$ cat src/rtl/ctrl_pkg.sv
// Shared types and encodings for the multicycle control FSM.
package ctrl_pkg;

  typedef enum logic [3:0] {
    RESET_ST = 4'd0,
    FETCH    = 4'd1,
    IR_WAIT  = 4'd2,
    DECODE   = 4'd3,
    PC_INC   = 4'd4,
    R_EXEC   = 4'd5,
    I_EXEC   = 4'd6,
    LUI_EXEC = 4'd7,
    ADDR     = 4'd8,
    LD_MEM   = 4'd9,
    LD_MDR   = 4'd10,
    WB       = 4'd11,
    SD_MEM   = 4'd12,
    BRANCH   = 4'd13,
    ERROR    = 4'd14
  } state_e;

  typedef enum logic [2:0] {
    CLS_R,
    CLS_I,
    CLS_LUI,
    CLS_LOAD,
    CLS_STORE,
    CLS_BRANCH,
    CLS_ILLEGAL
  } iclass_e;

  typedef struct packed {
    iclass_e cls;
    logic    illegal;
    logic    f7_ok;
    logic    f7_sub;
    logic    beq;
    logic    bne;
  } dec_t;

  localparam logic [6:0] OP_R      = 7'b0110011;
  localparam logic [6:0] OP_I      = 7'b0010011;
  localparam logic [6:0] OP_LUI    = 7'b0110111;
  localparam logic [6:0] OP_LOAD   = 7'b0000011;
  localparam logic [6:0] OP_STORE  = 7'b0100011;
  localparam logic [6:0] OP_BRANCH = 7'b1100011;

  localparam logic [2:0] F3_DWORD  = 3'b011;
  localparam logic [2:0] F3_BEQ    = 3'b000;
  localparam logic [2:0] F3_BNE    = 3'b001;
  localparam logic [6:0] F7_ADD    = 7'b0000000;
  localparam logic [6:0] F7_SUB    = 7'b0100000;

  localparam logic [2:0] ALU_ADD   = 3'b001;
  localparam logic [2:0] ALU_SUB   = 3'b010;
  localparam logic [2:0] ALU_CMP   = 3'b111;

  localparam logic [1:0] SRCA_PC   = 2'd0;
  localparam logic [1:0] SRCA_A    = 2'd1;
  localparam logic [1:0] SRCA_ZERO = 2'd2;

  localparam logic [1:0] SRCB_B      = 2'd0;
  localparam logic [1:0] SRCB_FOUR   = 2'd1;
  localparam logic [1:0] SRCB_IMM    = 2'd2;
  localparam logic [1:0] SRCB_IMM_SH = 2'd3;

endpackage

$ cat src/rtl/ctrl_if.sv
// Controller <-> datapath signal bundle; master is the controller side.
interface ctrl_if;
  logic [6:0]  IR6_0;
  logic [4:0]  IR11_7;
  logic [31:0] IR31_0;
  logic        IGUAL;
  logic        PC_WRITE;
  logic        IR_WIRE;
  logic        LOAD_A;
  logic        LOAD_B;
  logic        LOAD_ALU_OUT;
  logic        LOAD_MDR;
  logic        BANCO_WIRE;
  logic        DMEM_RW;
  logic        MEM32_WIRE;
  logic        MUX_MR_WIRE;
  logic        PC_SRC;
  logic [1:0]  ALU_SRCA;
  logic [1:0]  ALU_SRCB;
  logic [2:0]  ALU_SELECTOR;
  logic [15:0] SAIDA_ESTADO;

  modport master (
    input  IR6_0, IR11_7, IR31_0, IGUAL,
    output PC_WRITE, IR_WIRE, LOAD_A, LOAD_B, LOAD_ALU_OUT, LOAD_MDR,
           BANCO_WIRE, DMEM_RW, MEM32_WIRE, MUX_MR_WIRE, PC_SRC,
           ALU_SRCA, ALU_SRCB, ALU_SELECTOR, SAIDA_ESTADO
  );

  modport slave (
    output IR6_0, IR11_7, IR31_0, IGUAL,
    input  PC_WRITE, IR_WIRE, LOAD_A, LOAD_B, LOAD_ALU_OUT, LOAD_MDR,
           BANCO_WIRE, DMEM_RW, MEM32_WIRE, MUX_MR_WIRE, PC_SRC,
           ALU_SRCA, ALU_SRCB, ALU_SELECTOR, SAIDA_ESTADO
  );
endinterface

$ cat src/rtl/ctrl_decode.sv
// Combinational instruction classifier: opcode/funct3/funct7 -> class and flags.
module ctrl_decode
  import ctrl_pkg::*;
(
  input  logic [6:0] opcode,
  input  logic [2:0] funct3,
  input  logic [6:0] funct7,
  output dec_t       dec
);

  // Classify the opcode; load/store accept only the doubleword width.
  always_comb begin
    dec        = '0;
    dec.cls    = CLS_ILLEGAL;
    dec.f7_ok  = (funct7 == F7_ADD) || (funct7 == F7_SUB);
    dec.f7_sub = (funct7 == F7_SUB);
    dec.beq    = (funct3 == F3_BEQ);
    dec.bne    = (funct3 == F3_BNE);
    case (opcode)
      OP_R:      dec.cls = CLS_R;
      OP_I:      dec.cls = CLS_I;
      OP_LUI:    dec.cls = CLS_LUI;
      OP_LOAD:   if (funct3 == F3_DWORD) dec.cls = CLS_LOAD;
      OP_STORE:  if (funct3 == F3_DWORD) dec.cls = CLS_STORE;
      OP_BRANCH: dec.cls = CLS_BRANCH;
      default:   dec.cls = CLS_ILLEGAL;
    endcase
    dec.illegal = (dec.cls == CLS_ILLEGAL);
  end

endmodule

$ cat src/rtl/ctrl_fsm.sv
// Multicycle control unit: fetch/decode/execute sequencing with Moore outputs.
module ctrl_fsm
  import ctrl_pkg::*;
(
  input  logic    CLK,
  input  logic    RESET,
  ctrl_if.master  bus
);

  state_e state;
  state_e next_state;
  dec_t   dec;

  ctrl_decode u_decode (
    .opcode (bus.IR6_0),
    .funct3 (bus.IR31_0[14:12]),
    .funct7 (bus.IR31_0[31:25]),
    .dec    (dec)
  );

  // State register with synchronous reset.
  always_ff @(posedge CLK) begin
    if (RESET) state <= RESET_ST;
    else       state <= next_state;
  end

  // Next-state sequencing and opcode dispatch.
  always_comb begin
    next_state = ERROR;
    case (state)
      RESET_ST: next_state = FETCH;
      FETCH:    next_state = IR_WAIT;
      IR_WAIT:  next_state = DECODE;
      DECODE:   next_state = PC_INC;
      PC_INC: begin
        case (dec.cls)
          CLS_R:                next_state = R_EXEC;
          CLS_I:                next_state = I_EXEC;
          CLS_LUI:              next_state = LUI_EXEC;
          CLS_LOAD, CLS_STORE:  next_state = ADDR;
          CLS_BRANCH:           next_state = BRANCH;
          default:              next_state = ERROR;
        endcase
      end
      R_EXEC:   next_state = dec.f7_ok ? WB : ERROR;
      I_EXEC:   next_state = WB;
      LUI_EXEC: next_state = WB;
      ADDR: begin
        if (dec.cls == CLS_LOAD)       next_state = LD_MEM;
        else if (dec.cls == CLS_STORE) next_state = SD_MEM;
        else                           next_state = ERROR;
      end
      LD_MEM:   next_state = LD_MDR;
      LD_MDR:   next_state = WB;
      WB:       next_state = FETCH;
      SD_MEM:   next_state = FETCH;
      BRANCH:   next_state = FETCH;
      ERROR:    next_state = ERROR;
      default:  next_state = ERROR;
    endcase
  end

  // Output decode; only PC_WRITE in BRANCH looks at IGUAL.
  always_comb begin
    bus.PC_WRITE     = 1'b0;
    bus.IR_WIRE      = 1'b0;
    bus.LOAD_A       = 1'b0;
    bus.LOAD_B       = 1'b0;
    bus.LOAD_ALU_OUT = 1'b0;
    bus.LOAD_MDR     = 1'b0;
    bus.BANCO_WIRE   = 1'b0;
    bus.DMEM_RW      = 1'b0;
    bus.MEM32_WIRE   = 1'b0;
    bus.MUX_MR_WIRE  = 1'b0;
    bus.PC_SRC       = 1'b0;
    bus.ALU_SRCA     = '0;
    bus.ALU_SRCB     = '0;
    bus.ALU_SELECTOR = '0;
    bus.SAIDA_ESTADO = {12'h000, state};
    case (state)
      IR_WAIT: bus.IR_WIRE = 1'b1;
      DECODE: begin
        bus.LOAD_A       = 1'b1;
        bus.LOAD_B       = 1'b1;
        bus.ALU_SRCA     = SRCA_PC;
        bus.ALU_SRCB     = SRCB_IMM_SH;
        bus.ALU_SELECTOR = ALU_ADD;
        bus.LOAD_ALU_OUT = 1'b1;
      end
      PC_INC: begin
        bus.ALU_SRCA     = SRCA_PC;
        bus.ALU_SRCB     = SRCB_FOUR;
        bus.ALU_SELECTOR = ALU_ADD;
        bus.PC_SRC       = 1'b0;
        bus.PC_WRITE     = 1'b1;
      end
      R_EXEC: begin
        bus.ALU_SRCA     = SRCA_A;
        bus.ALU_SRCB     = SRCB_B;
        bus.ALU_SELECTOR = dec.f7_sub ? ALU_SUB : ALU_ADD;
        bus.LOAD_ALU_OUT = 1'b1;
      end
      I_EXEC, ADDR: begin
        bus.ALU_SRCA     = SRCA_A;
        bus.ALU_SRCB     = SRCB_IMM;
        bus.ALU_SELECTOR = ALU_ADD;
        bus.LOAD_ALU_OUT = 1'b1;
      end
      LUI_EXEC: begin
        bus.ALU_SRCA     = SRCA_ZERO;
        bus.ALU_SRCB     = SRCB_IMM;
        bus.ALU_SELECTOR = ALU_ADD;
        bus.LOAD_ALU_OUT = 1'b1;
      end
      LD_MEM:   bus.DMEM_RW  = 1'b0;
      LD_MDR:   bus.LOAD_MDR = 1'b1;
      WB: begin
        bus.BANCO_WIRE  = (bus.IR11_7 != '0);
        bus.MUX_MR_WIRE = (dec.cls == CLS_LOAD);
      end
      SD_MEM:   bus.DMEM_RW = 1'b1;
      BRANCH: begin
        bus.ALU_SRCA     = SRCA_A;
        bus.ALU_SRCB     = SRCB_B;
        bus.ALU_SELECTOR = ALU_CMP;
        bus.PC_SRC       = 1'b1;
        bus.PC_WRITE     = (dec.beq & bus.IGUAL) | (dec.bne & ~bus.IGUAL);
      end
      default: ;
    endcase
  end

endmodule
$ cat src/flat_wrapper.sv
// flat-port wrapper written by rule: the top's interface ports become plain ports
module ctrl_fsm_flat import ctrl_pkg::*;
  (CLK, RESET, bus_IR6_0, bus_IR11_7, bus_IR31_0, bus_IGUAL, bus_PC_WRITE, bus_IR_WIRE, bus_LOAD_A, bus_LOAD_B, bus_LOAD_ALU_OUT, bus_LOAD_MDR, bus_BANCO_WIRE, bus_DMEM_RW, bus_MEM32_WIRE, bus_MUX_MR_WIRE, bus_PC_SRC, bus_ALU_SRCA, bus_ALU_SRCB, bus_ALU_SELECTOR, bus_SAIDA_ESTADO);
  ctrl_if bus_i ();
  input  logic CLK;
  input  logic RESET;
  input wire logic [$bits(bus_i.IR6_0)-1:0] bus_IR6_0;
  input wire logic [$bits(bus_i.IR11_7)-1:0] bus_IR11_7;
  input wire logic [$bits(bus_i.IR31_0)-1:0] bus_IR31_0;
  input wire logic [$bits(bus_i.IGUAL)-1:0] bus_IGUAL;
  output wire logic [$bits(bus_i.PC_WRITE)-1:0] bus_PC_WRITE;
  output wire logic [$bits(bus_i.IR_WIRE)-1:0] bus_IR_WIRE;
  output wire logic [$bits(bus_i.LOAD_A)-1:0] bus_LOAD_A;
  output wire logic [$bits(bus_i.LOAD_B)-1:0] bus_LOAD_B;
  output wire logic [$bits(bus_i.LOAD_ALU_OUT)-1:0] bus_LOAD_ALU_OUT;
  output wire logic [$bits(bus_i.LOAD_MDR)-1:0] bus_LOAD_MDR;
  output wire logic [$bits(bus_i.BANCO_WIRE)-1:0] bus_BANCO_WIRE;
  output wire logic [$bits(bus_i.DMEM_RW)-1:0] bus_DMEM_RW;
  output wire logic [$bits(bus_i.MEM32_WIRE)-1:0] bus_MEM32_WIRE;
  output wire logic [$bits(bus_i.MUX_MR_WIRE)-1:0] bus_MUX_MR_WIRE;
  output wire logic [$bits(bus_i.PC_SRC)-1:0] bus_PC_SRC;
  output wire logic [$bits(bus_i.ALU_SRCA)-1:0] bus_ALU_SRCA;
  output wire logic [$bits(bus_i.ALU_SRCB)-1:0] bus_ALU_SRCB;
  output wire logic [$bits(bus_i.ALU_SELECTOR)-1:0] bus_ALU_SELECTOR;
  output wire logic [$bits(bus_i.SAIDA_ESTADO)-1:0] bus_SAIDA_ESTADO;
  assign bus_i.IR6_0 = bus_IR6_0;
  assign bus_i.IR11_7 = bus_IR11_7;
  assign bus_i.IR31_0 = bus_IR31_0;
  assign bus_i.IGUAL = bus_IGUAL;
  assign bus_PC_WRITE = bus_i.PC_WRITE;
  assign bus_IR_WIRE = bus_i.IR_WIRE;
  assign bus_LOAD_A = bus_i.LOAD_A;
  assign bus_LOAD_B = bus_i.LOAD_B;
  assign bus_LOAD_ALU_OUT = bus_i.LOAD_ALU_OUT;
  assign bus_LOAD_MDR = bus_i.LOAD_MDR;
  assign bus_BANCO_WIRE = bus_i.BANCO_WIRE;
  assign bus_DMEM_RW = bus_i.DMEM_RW;
  assign bus_MEM32_WIRE = bus_i.MEM32_WIRE;
  assign bus_MUX_MR_WIRE = bus_i.MUX_MR_WIRE;
  assign bus_PC_SRC = bus_i.PC_SRC;
  assign bus_ALU_SRCA = bus_i.ALU_SRCA;
  assign bus_ALU_SRCB = bus_i.ALU_SRCB;
  assign bus_ALU_SELECTOR = bus_i.ALU_SELECTOR;
  assign bus_SAIDA_ESTADO = bus_i.SAIDA_ESTADO;
  ctrl_fsm u_core (.CLK(CLK), .RESET(RESET), .bus(bus_i));
endmodule
$ cat config.mk
export PLATFORM = asap7
export DESIGN_NAME = ctrl_fsm_flat
export DESIGN_NICKNAME = d
export VERILOG_FILES = /design/src/rtl/ctrl_pkg.sv /design/src/rtl/ctrl_if.sv /design/src/rtl/ctrl_decode.sv /design/src/rtl/ctrl_fsm.sv /design/src/flat_wrapper.sv
export SDC_FILE = /design/constraint.sdc
export NUM_CORES = 1
export LEC_CHECK = 0
export ABC_AREA = 1
export BUFFER_PORTS_ARGS = -buffer_cell BUFx4_ASAP7_75t_R
export CAP_MARGIN = 40
export CORE_AREA = 1 1 6.6 6.8
export CORNER = WC
export DETAILED_ROUTE_END_ITERATION = 8
export DIE_AREA = 0 0 7.6 7.8
export PLACE_DENSITY = 0.86
export RECOVER_POWER = 100
export SLEW_MARGIN = 0
export SYNTH_ARGS = -nofsm -noshare
export SYNTH_HDL_FRONTEND = slang
export SYNTH_SLANG_ARGS = --single-unit
$ cat constraint.sdc
# times in ps, capacitances in fF
create_clock -name CLK -period 579 [get_ports CLK]
set_clock_uncertainty 10 [all_clocks]
set_input_delay 86.85 -clock CLK [delete_from_list [all_inputs] [get_ports CLK]]
set_output_delay 86.85 -clock CLK [all_outputs]
set_load 1 [all_outputs]
==> flow_results.xml, run 1 <==
<?xml version="1.0" encoding="UTF-8"?>
<metrics>
  <group name="power">
    <metric name="cell_internal_pwr" unit="uW">58.50</metric>
    <metric name="combinationalPowerShare" unit="">0.757</metric>
    <metric name="power.density_cell_area" unit="nW/um^2">5527</metric>
    <metric name="share_clk_of_total_power" unit="">0.062</metric>
    <metric name="net_switching" unit="uW">45.56</metric>
    <metric name="p_sw_frac" unit="">0.4366</metric>
    <metric name="leakage" unit="nW">282.2</metric>
    <metric name="power_share_of_the_sequential_group" unit="">0.181</metric>
    <metric name="total_power" unit="uW">104.3</metric>
    <metric name="ir_worst_vdd" unit="mV">3.145</metric>
  </group>
  <group name="synthesis">
    <metric name="yosysSeqAreaShare" unit="">0.08439</metric>
    <metric name="yosys.cell_types.count" unit="">32</metric>
    <metric name="synthesis.yosys.warnings" unit="">1</metric>
    <metric name="synth.top_cell.area_share" unit="">0.1013</metric>
    <metric name="yosys_most_used_dff" unit="">DFFHQNx1</metric>
    <metric name="register_bit_count_reported_by_yosys" unit="">4</metric>
    <metric name="synth-async-reset-ratio" unit="">0</metric>
    <metric name="netlist_area" unit="sq um">13.82</metric>
    <metric name="synth_area_per_cell" unit="sq um">0.1009</metric>
    <metric name="gate_count_of_the_mapped_netlist" unit="">137</metric>
    <metric name="synth_largest_area_cell" unit="">NOR2x1</metric>
    <metric name="ys_top_cells_by_area" unit="">NOR2x1 10%, NAND2x1 9.5%, BUFx2 9.0%</metric>
  </group>
  <group name="clock_network">
    <metric name="htree_num_levels" unit="">1</metric>
    <metric name="cts_setup_buffers" unit="">0</metric>
    <metric name="hold_buffers" unit="">0</metric>
    <metric name="cts_root_buf" unit="">BUFx2</metric>
    <metric name="cts_tree" unit="">done</metric>
    <metric name="ctsResizeCount" unit="">0</metric>
    <metric name="path_clk_slew" unit="ps">14</metric>
    <metric name="cts-root-to-sink-buffers" unit="">2</metric>
    <metric name="clk_latency" unit="ps">50</metric>
    <metric name="clock-sinks" unit="">4</metric>
    <metric name="cts-buffers-inserted" unit="">3</metric>
  </group>
  <group name="layout">
    <metric name="final_cell_count_no_fill" unit="">221</metric>
    <metric name="antenna-diode-count" unit="">0</metric>
    <metric name="filler_cell_count" unit="">200</metric>
    <metric name="largest_regs" unit="">u_core.state (4)</metric>
    <metric name="final_layout_size_suffix_gt1_frac" unit="">0.4469</metric>
    <metric name="area.growth.synth_to_final" unit="%">36.60</metric>
    <metric name="flip_flop_count_of_the_largest_register_all_copies_and_words_added" unit="">4</metric>
    <metric name="final_net_count" unit="">228</metric>
    <metric name="max_flop_register" unit="">u_core.state</metric>
  </group>
  <group name="die">
    <metric name="die_y_extent" unit="um">7.800</metric>
    <metric name="die-area" unit="sq um">59.28</metric>
    <metric name="initial_utilization" unit="">0.4383</metric>
    <metric name="width_of_the_die" unit="um">7.600</metric>
    <metric name="core_area" unit="sq um">31.54</metric>
    <metric name="design.portCount" unit="">81</metric>
    <metric name="core.rowCount" unit="">21</metric>
  </group>
  <group name="global_route">
    <metric name="globalRoute.totalOverflow" unit="">0</metric>
    <metric name="grt_first_pass_wirelength" unit="um">495</metric>
    <metric name="grt_max_degree" unit="">8</metric>
    <metric name="number_of_global_route_vias_before_repair" unit="">1273</metric>
    <metric name="globalRouteTotalUtil" unit="">0.06252</metric>
  </group>
  <group name="critical_path">
    <metric name="critPathMaxFanout" unit="">6</metric>
    <metric name="worstSetupStartpointType" unit="">flop</metric>
    <metric name="critPathMaxStageDelay" unit="ps">128</metric>
    <metric name="worst_ep_arrival_time" unit="ps">450</metric>
    <metric name="crit_path_cell_trace" unit="">NOR2x2 -&gt; AND2x2 -&gt; INVx1 -&gt; NAND2x2 -&gt; NOR2x1 -&gt; NAND2x1 -&gt; AO21x2 -&gt; BUFx4</metric>
    <metric name="worst_setup_path_end_kind" unit="">output pin</metric>
    <metric name="worstPathRequired" unit="ps">482</metric>
    <metric name="setup.worst_path.class" unit="">reg2out</metric>
    <metric name="critical_path.slowest_cell" unit="">DFFHQNx1</metric>
  </group>
  <group name="sta">
    <metric name="fmax" unit="MHz">1829</metric>
    <metric name="worst_slew_margin_rel" unit="">0.5849</metric>
    <metric name="final_worst_hold_slack" unit="ps">54.70</metric>
    <metric name="timing_max_transition_violations_final" unit="">0</metric>
    <metric name="setup_tns" unit="ps">0</metric>
    <metric name="timing_worst_slew_pin_value" unit="ps">132.8</metric>
    <metric name="timing.final.crit_share" unit="">0.9441</metric>
    <metric name="finalCriticalPeriod" unit="ps">546.6</metric>
    <metric name="timing_hold_violations_final" unit="">0</metric>
    <metric name="setup_viol" unit="">0</metric>
    <metric name="rsz0062_at_grt" unit="">no</metric>
  </group>
  <group name="place">
    <metric name="place.port_buffers" unit="">45</metric>
    <metric name="dp_hpwl" unit="um">269</metric>
    <metric name="placed_cells" unit="">218</metric>
    <metric name="gp_congestion" unit="">0.4671</metric>
  </group>
  <group name="drt">
    <metric name="routed-via-count" unit="">1161</metric>
    <metric name="dr.pass1.iters" unit="">2</metric>
    <metric name="wl_m2" unit="um">88</metric>
    <metric name="drc_errors" unit="">0</metric>
    <metric name="remaining_antenna_violation_count" unit="">0</metric>
    <metric name="via_per_inst" unit="">5.253</metric>
    <metric name="drt-wirelength-per-cell" unit="um">1.276</metric>
    <metric name="detailedRoute.firstIterationViolations" unit="">7</metric>
    <metric name="routed-wl-m3" unit="um">145</metric>
    <metric name="detail_route.wirelength" unit="um">282</metric>
    <metric name="detailroute.wirelength.m4" unit="um">17</metric>
  </group>
  <group name="outcome">
    <metric name="outcome" unit="">finished, final reports clean</metric>
  </group>
  <group name="worst_hold_path">
    <metric name="holdCritPathClass" unit="">in2reg</metric>
  </group>
  <group name="run">
    <metric name="maxCapViolCount" unit="">0</metric>
  </group>
</metrics>
## stage by stage
step / instance area, sq um / setup slack [ps] / util
after floorplan: 14.35 / 149.7 / -
after global placement: 18.78 / 102.1 / 0.5955
after detailed placement: 18.78 / 100.8 / 0.5955
after CTS: 19.00 / 45.99 / 0.6024
after global routing: 18.88 / 18.19 / 0.5987
final: 18.88 / 32.39 / 0.5987
## layout by cell type, fill, tap and decap left out, types with 2 or more instances in the layout
cell type,count
AND3x1,5
AND2x2,7
AOI21x1,8
NAND2x1,15
AO32x1,2
DFFHQNx1,4
NOR2x2,2
OAI21x1,8
OA21x2,5
AO21x2,3
INVx2,2
AND2x4,2
NOR2x1,17
NOR3x1,3
NAND2x2,5
BUFx2,3
INVx1,17
TIELOx1,13
BUFx4,45
## path summary, 6_finish.rpt
kind | slack [ps] | end | depth (start not counted) | startpoint
max | 32 | bus_ALU_SELECTOR[0] | 8 | u_core.state[2]$_SDFF_PP0_
min | 55 | u_core.state[0]$_SDFF_PP0_ | 2 | RESET
max reg2reg | 200 | u_core.state[2]$_SDFF_PP0_ | 7 | u_core.state[0]$_SDFF_PP0_
min reg2reg | 157 | u_core.state[3]$_SDFF_PP0_ | 3 | u_core.state[0]$_SDFF_PP0_
## critical path, delay by kind of cell (launching register included)
family	cells	cell delay, ps
AOI/OAI and AO/OA	1	37
buffers and inverters	2	72
DFF	1	128
and+or+nand+nor	5	160
## layout make-up
type | instances | area [sq um] | area share
clock buffer | 3 | 0.2187 | 0.01158
tie | 13 | 0.5686 | 0.03012
tap | 42 | 1.225 | 0.06486
multi-input combinational | 92 | 9.973 | 0.5282
sequential | 4 | 1.166 | 0.06178
inverter | 22 | 1.137 | 0.06023
timing repair buffer | 45 | 4.593 | 0.2432
## synthesized netlist by cell type, types with 3 or more instances
cell and n:
AND2x2 7, AND3x1 5, AO21x2 3, AOI21x1 8, BUFx2 17, DFFHQNx1 4
INVx1 15, INVx2 3, NAND2x1 15, NAND2x2 5, NOR2x1 16, NOR2x2 3
NOR3x1 3, OA21x2 5, OAI21x1 8
## kinds of logic (layout without fill, tap and decap cells)
| kind of cell | after synthesis | in the layout | share of synthesized area |
|---|---|---|---|
| AOI/OAI and AO/OA | 31 | 31 | 0.2584 |
| buffers and inverters | 40 | 70 | 0.1857 |
| DFF | 4 | 4 | 0.08439 |
| other | 1 | 13 | 0.003165 |
| and+or+nand+nor | 61 | 61 | 0.4684 |
## power by group through the flow
| stage | Clock [mW] | Combinational [mW] | Sequential [mW] |
|---|---|---|---|
| after floorplan | 0 | 0.0584 | 0.0174 |
| after global placement | 0 | 0.0794 | 0.0195 |
| after detailed placement | 0 | 0.0804 | 0.0196 |
| after CTS | 0.00644 | 0.0806 | 0.0194 |
| after global routing | 0.00667 | 0.0830 | 0.0193 |
| final | 0.00646 | 0.0790 | 0.0189 |
## routing by layer
layer,GRT usage,share of wire,vias to the layer above
M1,-,-,495
M4,0.01241,0.060,34
M6,0,0,0
M2,0.1170,0.31,564
M7,0,0,-
M3,0.1385,0.51,68
M5,0.03642,0.11,0
Power figures use the tool's default switching activity.
==> run 2: changes to the inputs <==
Settings changed: BUFFER_PORTS_ARGS -buffer_cell BUFx4_ASAP7_75t_R to not set, CORE_AREA 1 1 6.6 6.8 to 1 1 5.8 6, DIE_AREA 0 0 7.6 7.8 to 0 0 6.8 7, DONT_BUFFER_PORTS set to 1, PLACE_DENSITY 0.86 to 0.8.
==> run 2 against run 1 <==
Net effect: sequential share of layout area rose by 2.2 points; cell count fell by 23%; sequential power down 5%; critical endpoint is now bus_LOAD_ALU_OUT; largest cell class unchanged; largest power group unchanged.
==> flow_results.xml, run 2 (same netlist as run 1, synthesis figures left out) <==
<?xml version="1.0" encoding="UTF-8"?>
<metrics>
  <group name="clock_network">
    <metric name="clock-sinks" unit="">4</metric>
    <metric name="cts_tree" unit="">done</metric>
    <metric name="ctsResizeCount" unit="">0</metric>
    <metric name="cts_root_buf" unit="">BUFx2</metric>
    <metric name="cts-root-to-sink-buffers" unit="">2</metric>
    <metric name="clk_latency" unit="ps">50</metric>
    <metric name="cts_setup_buffers" unit="">0</metric>
    <metric name="htree_num_levels" unit="">1</metric>
    <metric name="path_clk_slew" unit="ps">15</metric>
    <metric name="cts-buffers-inserted" unit="">3</metric>
    <metric name="hold_buffers" unit="">0</metric>
  </group>
  <group name="layout">
    <metric name="antenna-diode-count" unit="">0</metric>
    <metric name="final_net_count" unit="">183</metric>
    <metric name="most_common_cell_after_layout_fill_and_taps_aside" unit="">INVx1</metric>
    <metric name="layout_common_cells" unit="">18 x INVx1, 17 x NOR2x1, 16 x NAND2x1, 13 x TIELOx1, 9 x AND2x2</metric>
    <metric name="largest_regs" unit="">u_core.state (4)</metric>
    <metric name="area.growth.synth_to_final" unit="%">0.3154</metric>
    <metric name="final_layout_size_suffix_gt1_frac" unit="">0.2388</metric>
    <metric name="flip_flop_count_of_the_largest_register_all_copies_and_words_added" unit="">4</metric>
    <metric name="max_flop_register" unit="">u_core.state</metric>
    <metric name="design_area_final" unit="sq um">13.87</metric>
  </group>
  <group name="critical_path">
    <metric name="worst_ep_arrival_time" unit="ps">426</metric>
    <metric name="critPathMaxFanout" unit="">5</metric>
    <metric name="worstReg2RegStart" unit="">u_core.state[1]$_SDFF_PP0_</metric>
    <metric name="worst_r2r_endpoint" unit="">u_core.state[2]$_SDFF_PP0_</metric>
    <metric name="critical_path.slowest_cell" unit="">DFFHQNx1</metric>
    <metric name="crit_path_cell_trace" unit="">INVx6 -&gt; NOR2x1 -&gt; AND2x2 -&gt; AO21x1 -&gt; NOR2x2 -&gt; NAND2x2 -&gt; AO21x2</metric>
    <metric name="worstSetupStartpointType" unit="">flop</metric>
    <metric name="setup.worst_path.class" unit="">reg2out</metric>
    <metric name="critPathMaxStageDelay" unit="ps">125</metric>
    <metric name="worstPathRequired" unit="ps">482</metric>
    <metric name="timing.critical_path.max_delay_family" unit="">simple AND/OR/NAND/NOR gates</metric>
    <metric name="r2r_cells" unit="">7</metric>
    <metric name="buffers_and_inverters_on_the_worst_path" unit="">1</metric>
    <metric name="ff2ff_setup_slack" unit="ps">205</metric>
    <metric name="worst_setup_path_end_kind" unit="">output pin</metric>
  </group>
  <group name="worst_hold_path">
    <metric name="holdCritPathClass" unit="">in2reg</metric>
    <metric name="timing.hold.worst_path_depth" unit="">1</metric>
    <metric name="worstHoldEndpoint" unit="">u_core.state[3]$_SDFF_PP0_</metric>
    <metric name="min_from" unit="">RESET</metric>
  </group>
  <group name="global_route">
    <metric name="grt_max_degree" unit="">8</metric>
    <metric name="grt_first_pass_wirelength" unit="um">421</metric>
    <metric name="globalRouteTotalUtil" unit="">0.06705</metric>
    <metric name="globalRoute.totalOverflow" unit="">0</metric>
    <metric name="number_of_global_route_vias_before_repair" unit="">1097</metric>
  </group>
  <group name="drt">
    <metric name="remaining_antenna_violation_count" unit="">0</metric>
    <metric name="drt-wirelength-per-cell" unit="um">1.476</metric>
    <metric name="dr.pass1.iters" unit="">2</metric>
    <metric name="routed-via-count" unit="">999</metric>
    <metric name="detail_route.wirelength" unit="um">251</metric>
    <metric name="drc_errors" unit="">0</metric>
    <metric name="detailedRoute.firstIterationViolations" unit="">6</metric>
    <metric name="via_per_inst" unit="">5.876</metric>
  </group>
  <group name="sta">
    <metric name="rsz0062_at_grt" unit="">no</metric>
    <metric name="layout_setup_ws" unit="ps">55.94</metric>
    <metric name="timing_max_transition_violations_final" unit="">0</metric>
    <metric name="worst_slew_margin_rel" unit="">0.5784</metric>
    <metric name="fmax" unit="MHz">1912</metric>
    <metric name="timing_hold_violations_final" unit="">0</metric>
    <metric name="setup_tns" unit="ps">0</metric>
    <metric name="setup_viol" unit="">0</metric>
    <metric name="timing_worst_slew_pin_value" unit="ps">134.9</metric>
    <metric name="timing.final.crit_share" unit="">0.9034</metric>
    <metric name="finalCriticalPeriod" unit="ps">523.1</metric>
  </group>
  <group name="place">
    <metric name="place.port_buffers" unit="">0</metric>
    <metric name="gp_congestion" unit="">0.4880</metric>
    <metric name="dp_hpwl" unit="um">230.4</metric>
    <metric name="place_area" unit="sq um">14.01</metric>
    <metric name="place_worst_setup_slack" unit="ps">131.3</metric>
  </group>
  <group name="power">
    <metric name="power.density_cell_area" unit="nW/um^2">5745</metric>
    <metric name="leakage" unit="nW">155.3</metric>
    <metric name="total_power" unit="uW">79.66</metric>
    <metric name="ir_worst_vdd" unit="mV">2.615</metric>
  </group>
  <group name="run">
    <metric name="maxCapViolCount" unit="">0</metric>
  </group>
  <group name="outcome">
    <metric name="outcome" unit="">finished, final reports clean</metric>
  </group>
  <group name="die">
    <metric name="die_y_extent" unit="um">7</metric>
    <metric name="design.portCount" unit="">81</metric>
    <metric name="initial_utilization" unit="">0.5985</metric>
    <metric name="die-area" unit="sq um">47.60</metric>
    <metric name="core.rowCount" unit="">18</metric>
    <metric name="width_of_the_die" unit="um">6.800</metric>
    <metric name="core_area" unit="sq um">23.09</metric>
  </group>
</metrics>
run 2: worst reg2reg max path, delay by kind of cell, from the launching register on:
family                 cells  stage delay [ps]
AND/OR/NAND/NOR            3              119
AO/OA/AOI/OAI              2               40
flip-flops                 1              112
buffers and inverters      2               72
run 2: worst max-delay path by stage:
stage                                from               end  slack, ps  cells past startpoint
2_1_floorplan  u_core.state[2]$_SDFF_PP0_  bus_LOAD_ALU_OUT        150                      7
3_3_place_gp   u_core.state[2]$_SDFF_PP0_  bus_LOAD_ALU_OUT        134                      7
3_5_place_dp   u_core.state[2]$_SDFF_PP0_  bus_LOAD_ALU_OUT        131                      7
4_1_cts        u_core.state[2]$_SDFF_PP0_  bus_LOAD_ALU_OUT         76                      7
5_1_grt        u_core.state[2]$_SDFF_PP0_  bus_LOAD_ALU_OUT         42                      7
6_report       u_core.state[2]$_SDFF_PP0_  bus_LOAD_ALU_OUT         56                      7
run 2: metal layers:
metal	routed length, um	track usage
M2	62	0.1066
M3	123	0.1441
M4	36	0.02968
M5	27	0.04521
M6	0	0
M7	0	0
run 2: area by class of cell:
class / count / area, sq um
clock buffers: 3 / 0.2187
fillers: 164 / 9.229
inverters: 22 / 1.079
multi-input cells: 92 / 9.783
flip-flops and latches: 4 / 1.166
well taps: 36 / 1.050
tie cells: 13 / 0.5686
run 2: report_power, final:
group	internal [mW]	leakage, nW	total (mW)	switching (mW)
Clock	0.00405	2.83	0.00650	0.00245
Combinational	0.0233	142	0.0551	0.0317
Sequential	0.0123	11.0	0.0180	0.00574
Total	0.0396	155	0.0797	0.0399
run 2: metrics by stage:
stage	cells	hold WS [ps]	utilization
2_1_floorplan	149	68.17	-
3_3_place_gp	167	68.83	0.6067
3_5_place_dp	167	68.97	0.6067
4_1_cts	170	14.87	0.6162
5_1_grt	170	11.48	0.6004
6_report	170	14.62	0.6004
==> run 3: changes to the inputs <==
Settings changed: CAP_MARGIN 40 to not set, CORE_AREA 1 1 5.8 6 to 1 1 6 6.2, DIE_AREA 0 0 6.8 7 to 0 0 7 7.2, PLACE_DENSITY 0.8 to 0.81, SYNTH_HIERARCHICAL set to 1, SYNTH_MINIMUM_KEEP_SIZE set to 0.
==> run 3 against run 2 <==
Net effect: non-clock buffer count unchanged; worst setup slack better by 18 ps; via count rose by 6.8%; count of clock-buffer cells in the layout stayed put; critical path type unchanged; largest cell class unchanged; largest power group unchanged.
==> flow_results.xml, run 3 <==
<?xml version="1.0" encoding="UTF-8"?>
<metrics>
  <group name="die">
    <metric name="initial_utilization" unit="">0.6286</metric>
    <metric name="die-area" unit="sq um">50.40</metric>
    <metric name="design.portCount" unit="">81</metric>
    <metric name="core_area" unit="sq um">24.14</metric>
    <metric name="width_of_the_die" unit="um">7</metric>
    <metric name="core.rowCount" unit="">18</metric>
    <metric name="die_y_extent" unit="um">7.200</metric>
  </group>
  <group name="global_route">
    <metric name="globalRouteTotalUtil" unit="">0.06795</metric>
    <metric name="grt.busiest_layer" unit="">M3</metric>
    <metric name="grt_max_degree" unit="">9</metric>
    <metric name="number_of_global_route_vias_before_repair" unit="">1141</metric>
    <metric name="groute.layer.m4.usage" unit="">0.04344</metric>
    <metric name="grt_first_pass_wirelength" unit="um">450</metric>
    <metric name="m3_use_gr" unit="">0.1419</metric>
    <metric name="grt_use_m2" unit="">0.1217</metric>
    <metric name="globalRoute.totalOverflow" unit="">0</metric>
  </group>
  <group name="synthesis">
    <metric name="synthesis.yosys.warnings" unit="">34</metric>
    <metric name="gate_count_of_the_mapped_netlist" unit="">152</metric>
    <metric name="netlist_area" unit="sq um">15.18</metric>
    <metric name="synth_area_per_cell" unit="sq um">0.09986</metric>
  </group>
  <group name="layout">
    <metric name="antenna-diode-count" unit="">0</metric>
    <metric name="largest_regs" unit="">u_core/state (4)</metric>
    <metric name="regArea" unit="sq um">1.166</metric>
    <metric name="layout_common_cells" unit="">25 x NOR2x1, 24 x NAND2x1, 18 x INVx1, 13 x TIELOx1, 11 x AND2x2</metric>
    <metric name="area.growth.synth_to_final" unit="%">0.1904</metric>
    <metric name="final_net_count" unit="">199</metric>
    <metric name="final_layout_size_suffix_gt1_frac" unit="">0.2133</metric>
    <metric name="flip_flop_count_of_the_largest_register_all_copies_and_words_added" unit="">4</metric>
    <metric name="design_area_final" unit="sq um">15.21</metric>
    <metric name="most_common_cell_after_layout_fill_and_taps_aside" unit="">NOR2x1</metric>
    <metric name="filler_cell_count" unit="">161</metric>
    <metric name="max_flop_register" unit="">u_core/state</metric>
    <metric name="multiInputGateArea" unit="sq um">11.10</metric>
  </group>
  <group name="clock_network">
    <metric name="hold_buffers" unit="">0</metric>
    <metric name="cts_setup_buffers" unit="">0</metric>
    <metric name="ctsResizeCount" unit="">0</metric>
    <metric name="cts_root_buf" unit="">BUFx2</metric>
    <metric name="clock-sinks" unit="">4</metric>
    <metric name="path_clk_slew" unit="ps">14</metric>
    <metric name="htree_num_levels" unit="">1</metric>
    <metric name="cts-buffers-inserted" unit="">3</metric>
    <metric name="cts_tree" unit="">done</metric>
    <metric name="clk_latency" unit="ps">50</metric>
    <metric name="cts-root-to-sink-buffers" unit="">2</metric>
  </group>
  <group name="critical_path">
    <metric name="timing.critical_path.mode_cell" unit="">NOR2x1</metric>
    <metric name="r2r_cells" unit="">6</metric>
    <metric name="setup.worst_path.class" unit="">reg2out</metric>
    <metric name="worst_ep_arrival_time" unit="ps">409</metric>
    <metric name="worstPathRequired" unit="ps">482</metric>
    <metric name="worstSetupPathDepth" unit="">4</metric>
    <metric name="critPathMaxStageDelay" unit="ps">125</metric>
    <metric name="buffers_and_inverters_on_the_worst_path" unit="">0</metric>
    <metric name="worstSetupStartpointType" unit="">flop</metric>
    <metric name="crit_path_cell_trace" unit="">NOR2x1 -&gt; NAND2x2 -&gt; NOR2x1 -&gt; OR4x1</metric>
    <metric name="critPathMaxFanout" unit="">6</metric>
    <metric name="worst_setup_path_end_kind" unit="">output pin</metric>
    <metric name="critical_path.slowest_cell" unit="">DFFHQNx1</metric>
    <metric name="timing.critical_path.max_delay_family" unit="">simple AND/OR/NAND/NOR gates</metric>
  </group>
  <group name="power">
    <metric name="ir_worst_vdd" unit="mV">3.467</metric>
    <metric name="leakage" unit="nW">176.4</metric>
    <metric name="power.density_cell_area" unit="nW/um^2">5629</metric>
  </group>
  <group name="worst_hold_path">
    <metric name="timing.hold.worst_path_depth" unit="">1</metric>
    <metric name="holdCritPathClass" unit="">in2reg</metric>
  </group>
  <group name="outcome">
    <metric name="outcome" unit="">finished, final reports clean</metric>
  </group>
  <group name="place">
    <metric name="place_area" unit="sq um">15.44</metric>
    <metric name="dp_hpwl" unit="um">248.6</metric>
    <metric name="gp_congestion" unit="">0.5229</metric>
    <metric name="place.port_buffers" unit="">0</metric>
  </group>
  <group name="run">
    <metric name="maxCapViolCount" unit="">0</metric>
  </group>
  <group name="drt">
    <metric name="dr.pass1.iters" unit="">2</metric>
    <metric name="drc_errors" unit="">0</metric>
    <metric name="drt-wirelength-per-cell" unit="um">1.430</metric>
    <metric name="detail_route.wirelength" unit="um">266</metric>
    <metric name="detailedRoute.firstIterationViolations" unit="">12</metric>
    <metric name="routed-via-count" unit="">1067</metric>
    <metric name="remaining_antenna_violation_count" unit="">0</metric>
    <metric name="via_per_inst" unit="">5.737</metric>
  </group>
  <group name="sta">
    <metric name="timing_max_transition_violations_final" unit="">0</metric>
    <metric name="worst_slew_margin_rel" unit="">0.5794</metric>
    <metric name="setup_viol" unit="">0</metric>
    <metric name="rsz0062_at_grt" unit="">no</metric>
    <metric name="timing_hold_violations_final" unit="">0</metric>
    <metric name="timing_worst_slew_pin_value" unit="ps">134.6</metric>
    <metric name="timing.final.crit_share" unit="">0.8731</metric>
    <metric name="setup_tns" unit="ps">0</metric>
    <metric name="fmax" unit="MHz">1978</metric>
    <metric name="finalCriticalPeriod" unit="ps">505.5</metric>
    <metric name="final_worst_hold_slack" unit="ps">14.89</metric>
  </group>
</metrics>
==> run 3: per-layer routing <==
layer / vias to the layer above / wire (um)
M1: 438 / -
M2: 523 / 85
M3: 75 / 125
M4: 31 / 32
M5: 0 / 22
M6: 0 / 0
M7: - / 0
==> run 3: worst paths after layout <==
kind | to | start | slack, ps
max | bus_ALU_SRCA[0] | u_core/state[3]$_SDFF_PP0_ | 73
min reg2reg | u_core/state[0]$_SDFF_PP0_ | u_core/state[0]$_SDFF_PP0_ | 146
min | u_core/state[3]$_SDFF_PP0_ | RESET | 15
max reg2reg | u_core/state[3]$_SDFF_PP0_ | u_core/state[0]$_SDFF_PP0_ | 218
==> run 3: final cells by class <==
class	instances	share of cell area
Tie cell	13	0.03739
Clock buffer	3	0.01438
Tap cell	36	0.06903
Sequential cell	4	0.07670
Multi-Input combinational cell	108	0.7296
Inverter	22	0.07287
==> run 3: where the power goes <==
group / internal (mW) / switching, mW / total [mW]
clock network: 0.00405 / 0.00243 / 0.00648
registers: 0.0122 / 0.00757 / 0.0198
logic: 0.0237 / 0.0355 / 0.0593
==> run 3: stage by stage <==
step           std cells    util  power, mW  setup slack [ps]
2_1_floorplan        164       -    0.08173             157.2
3_3_place_gp         183  0.6395    0.08340             139.9
3_5_place_dp         183  0.6395    0.08427             134.7
4_1_cts              186  0.6486    0.09073             97.25
5_1_grt              186  0.6298    0.08971             57.32
6_report             186  0.6298    0.08560             73.49
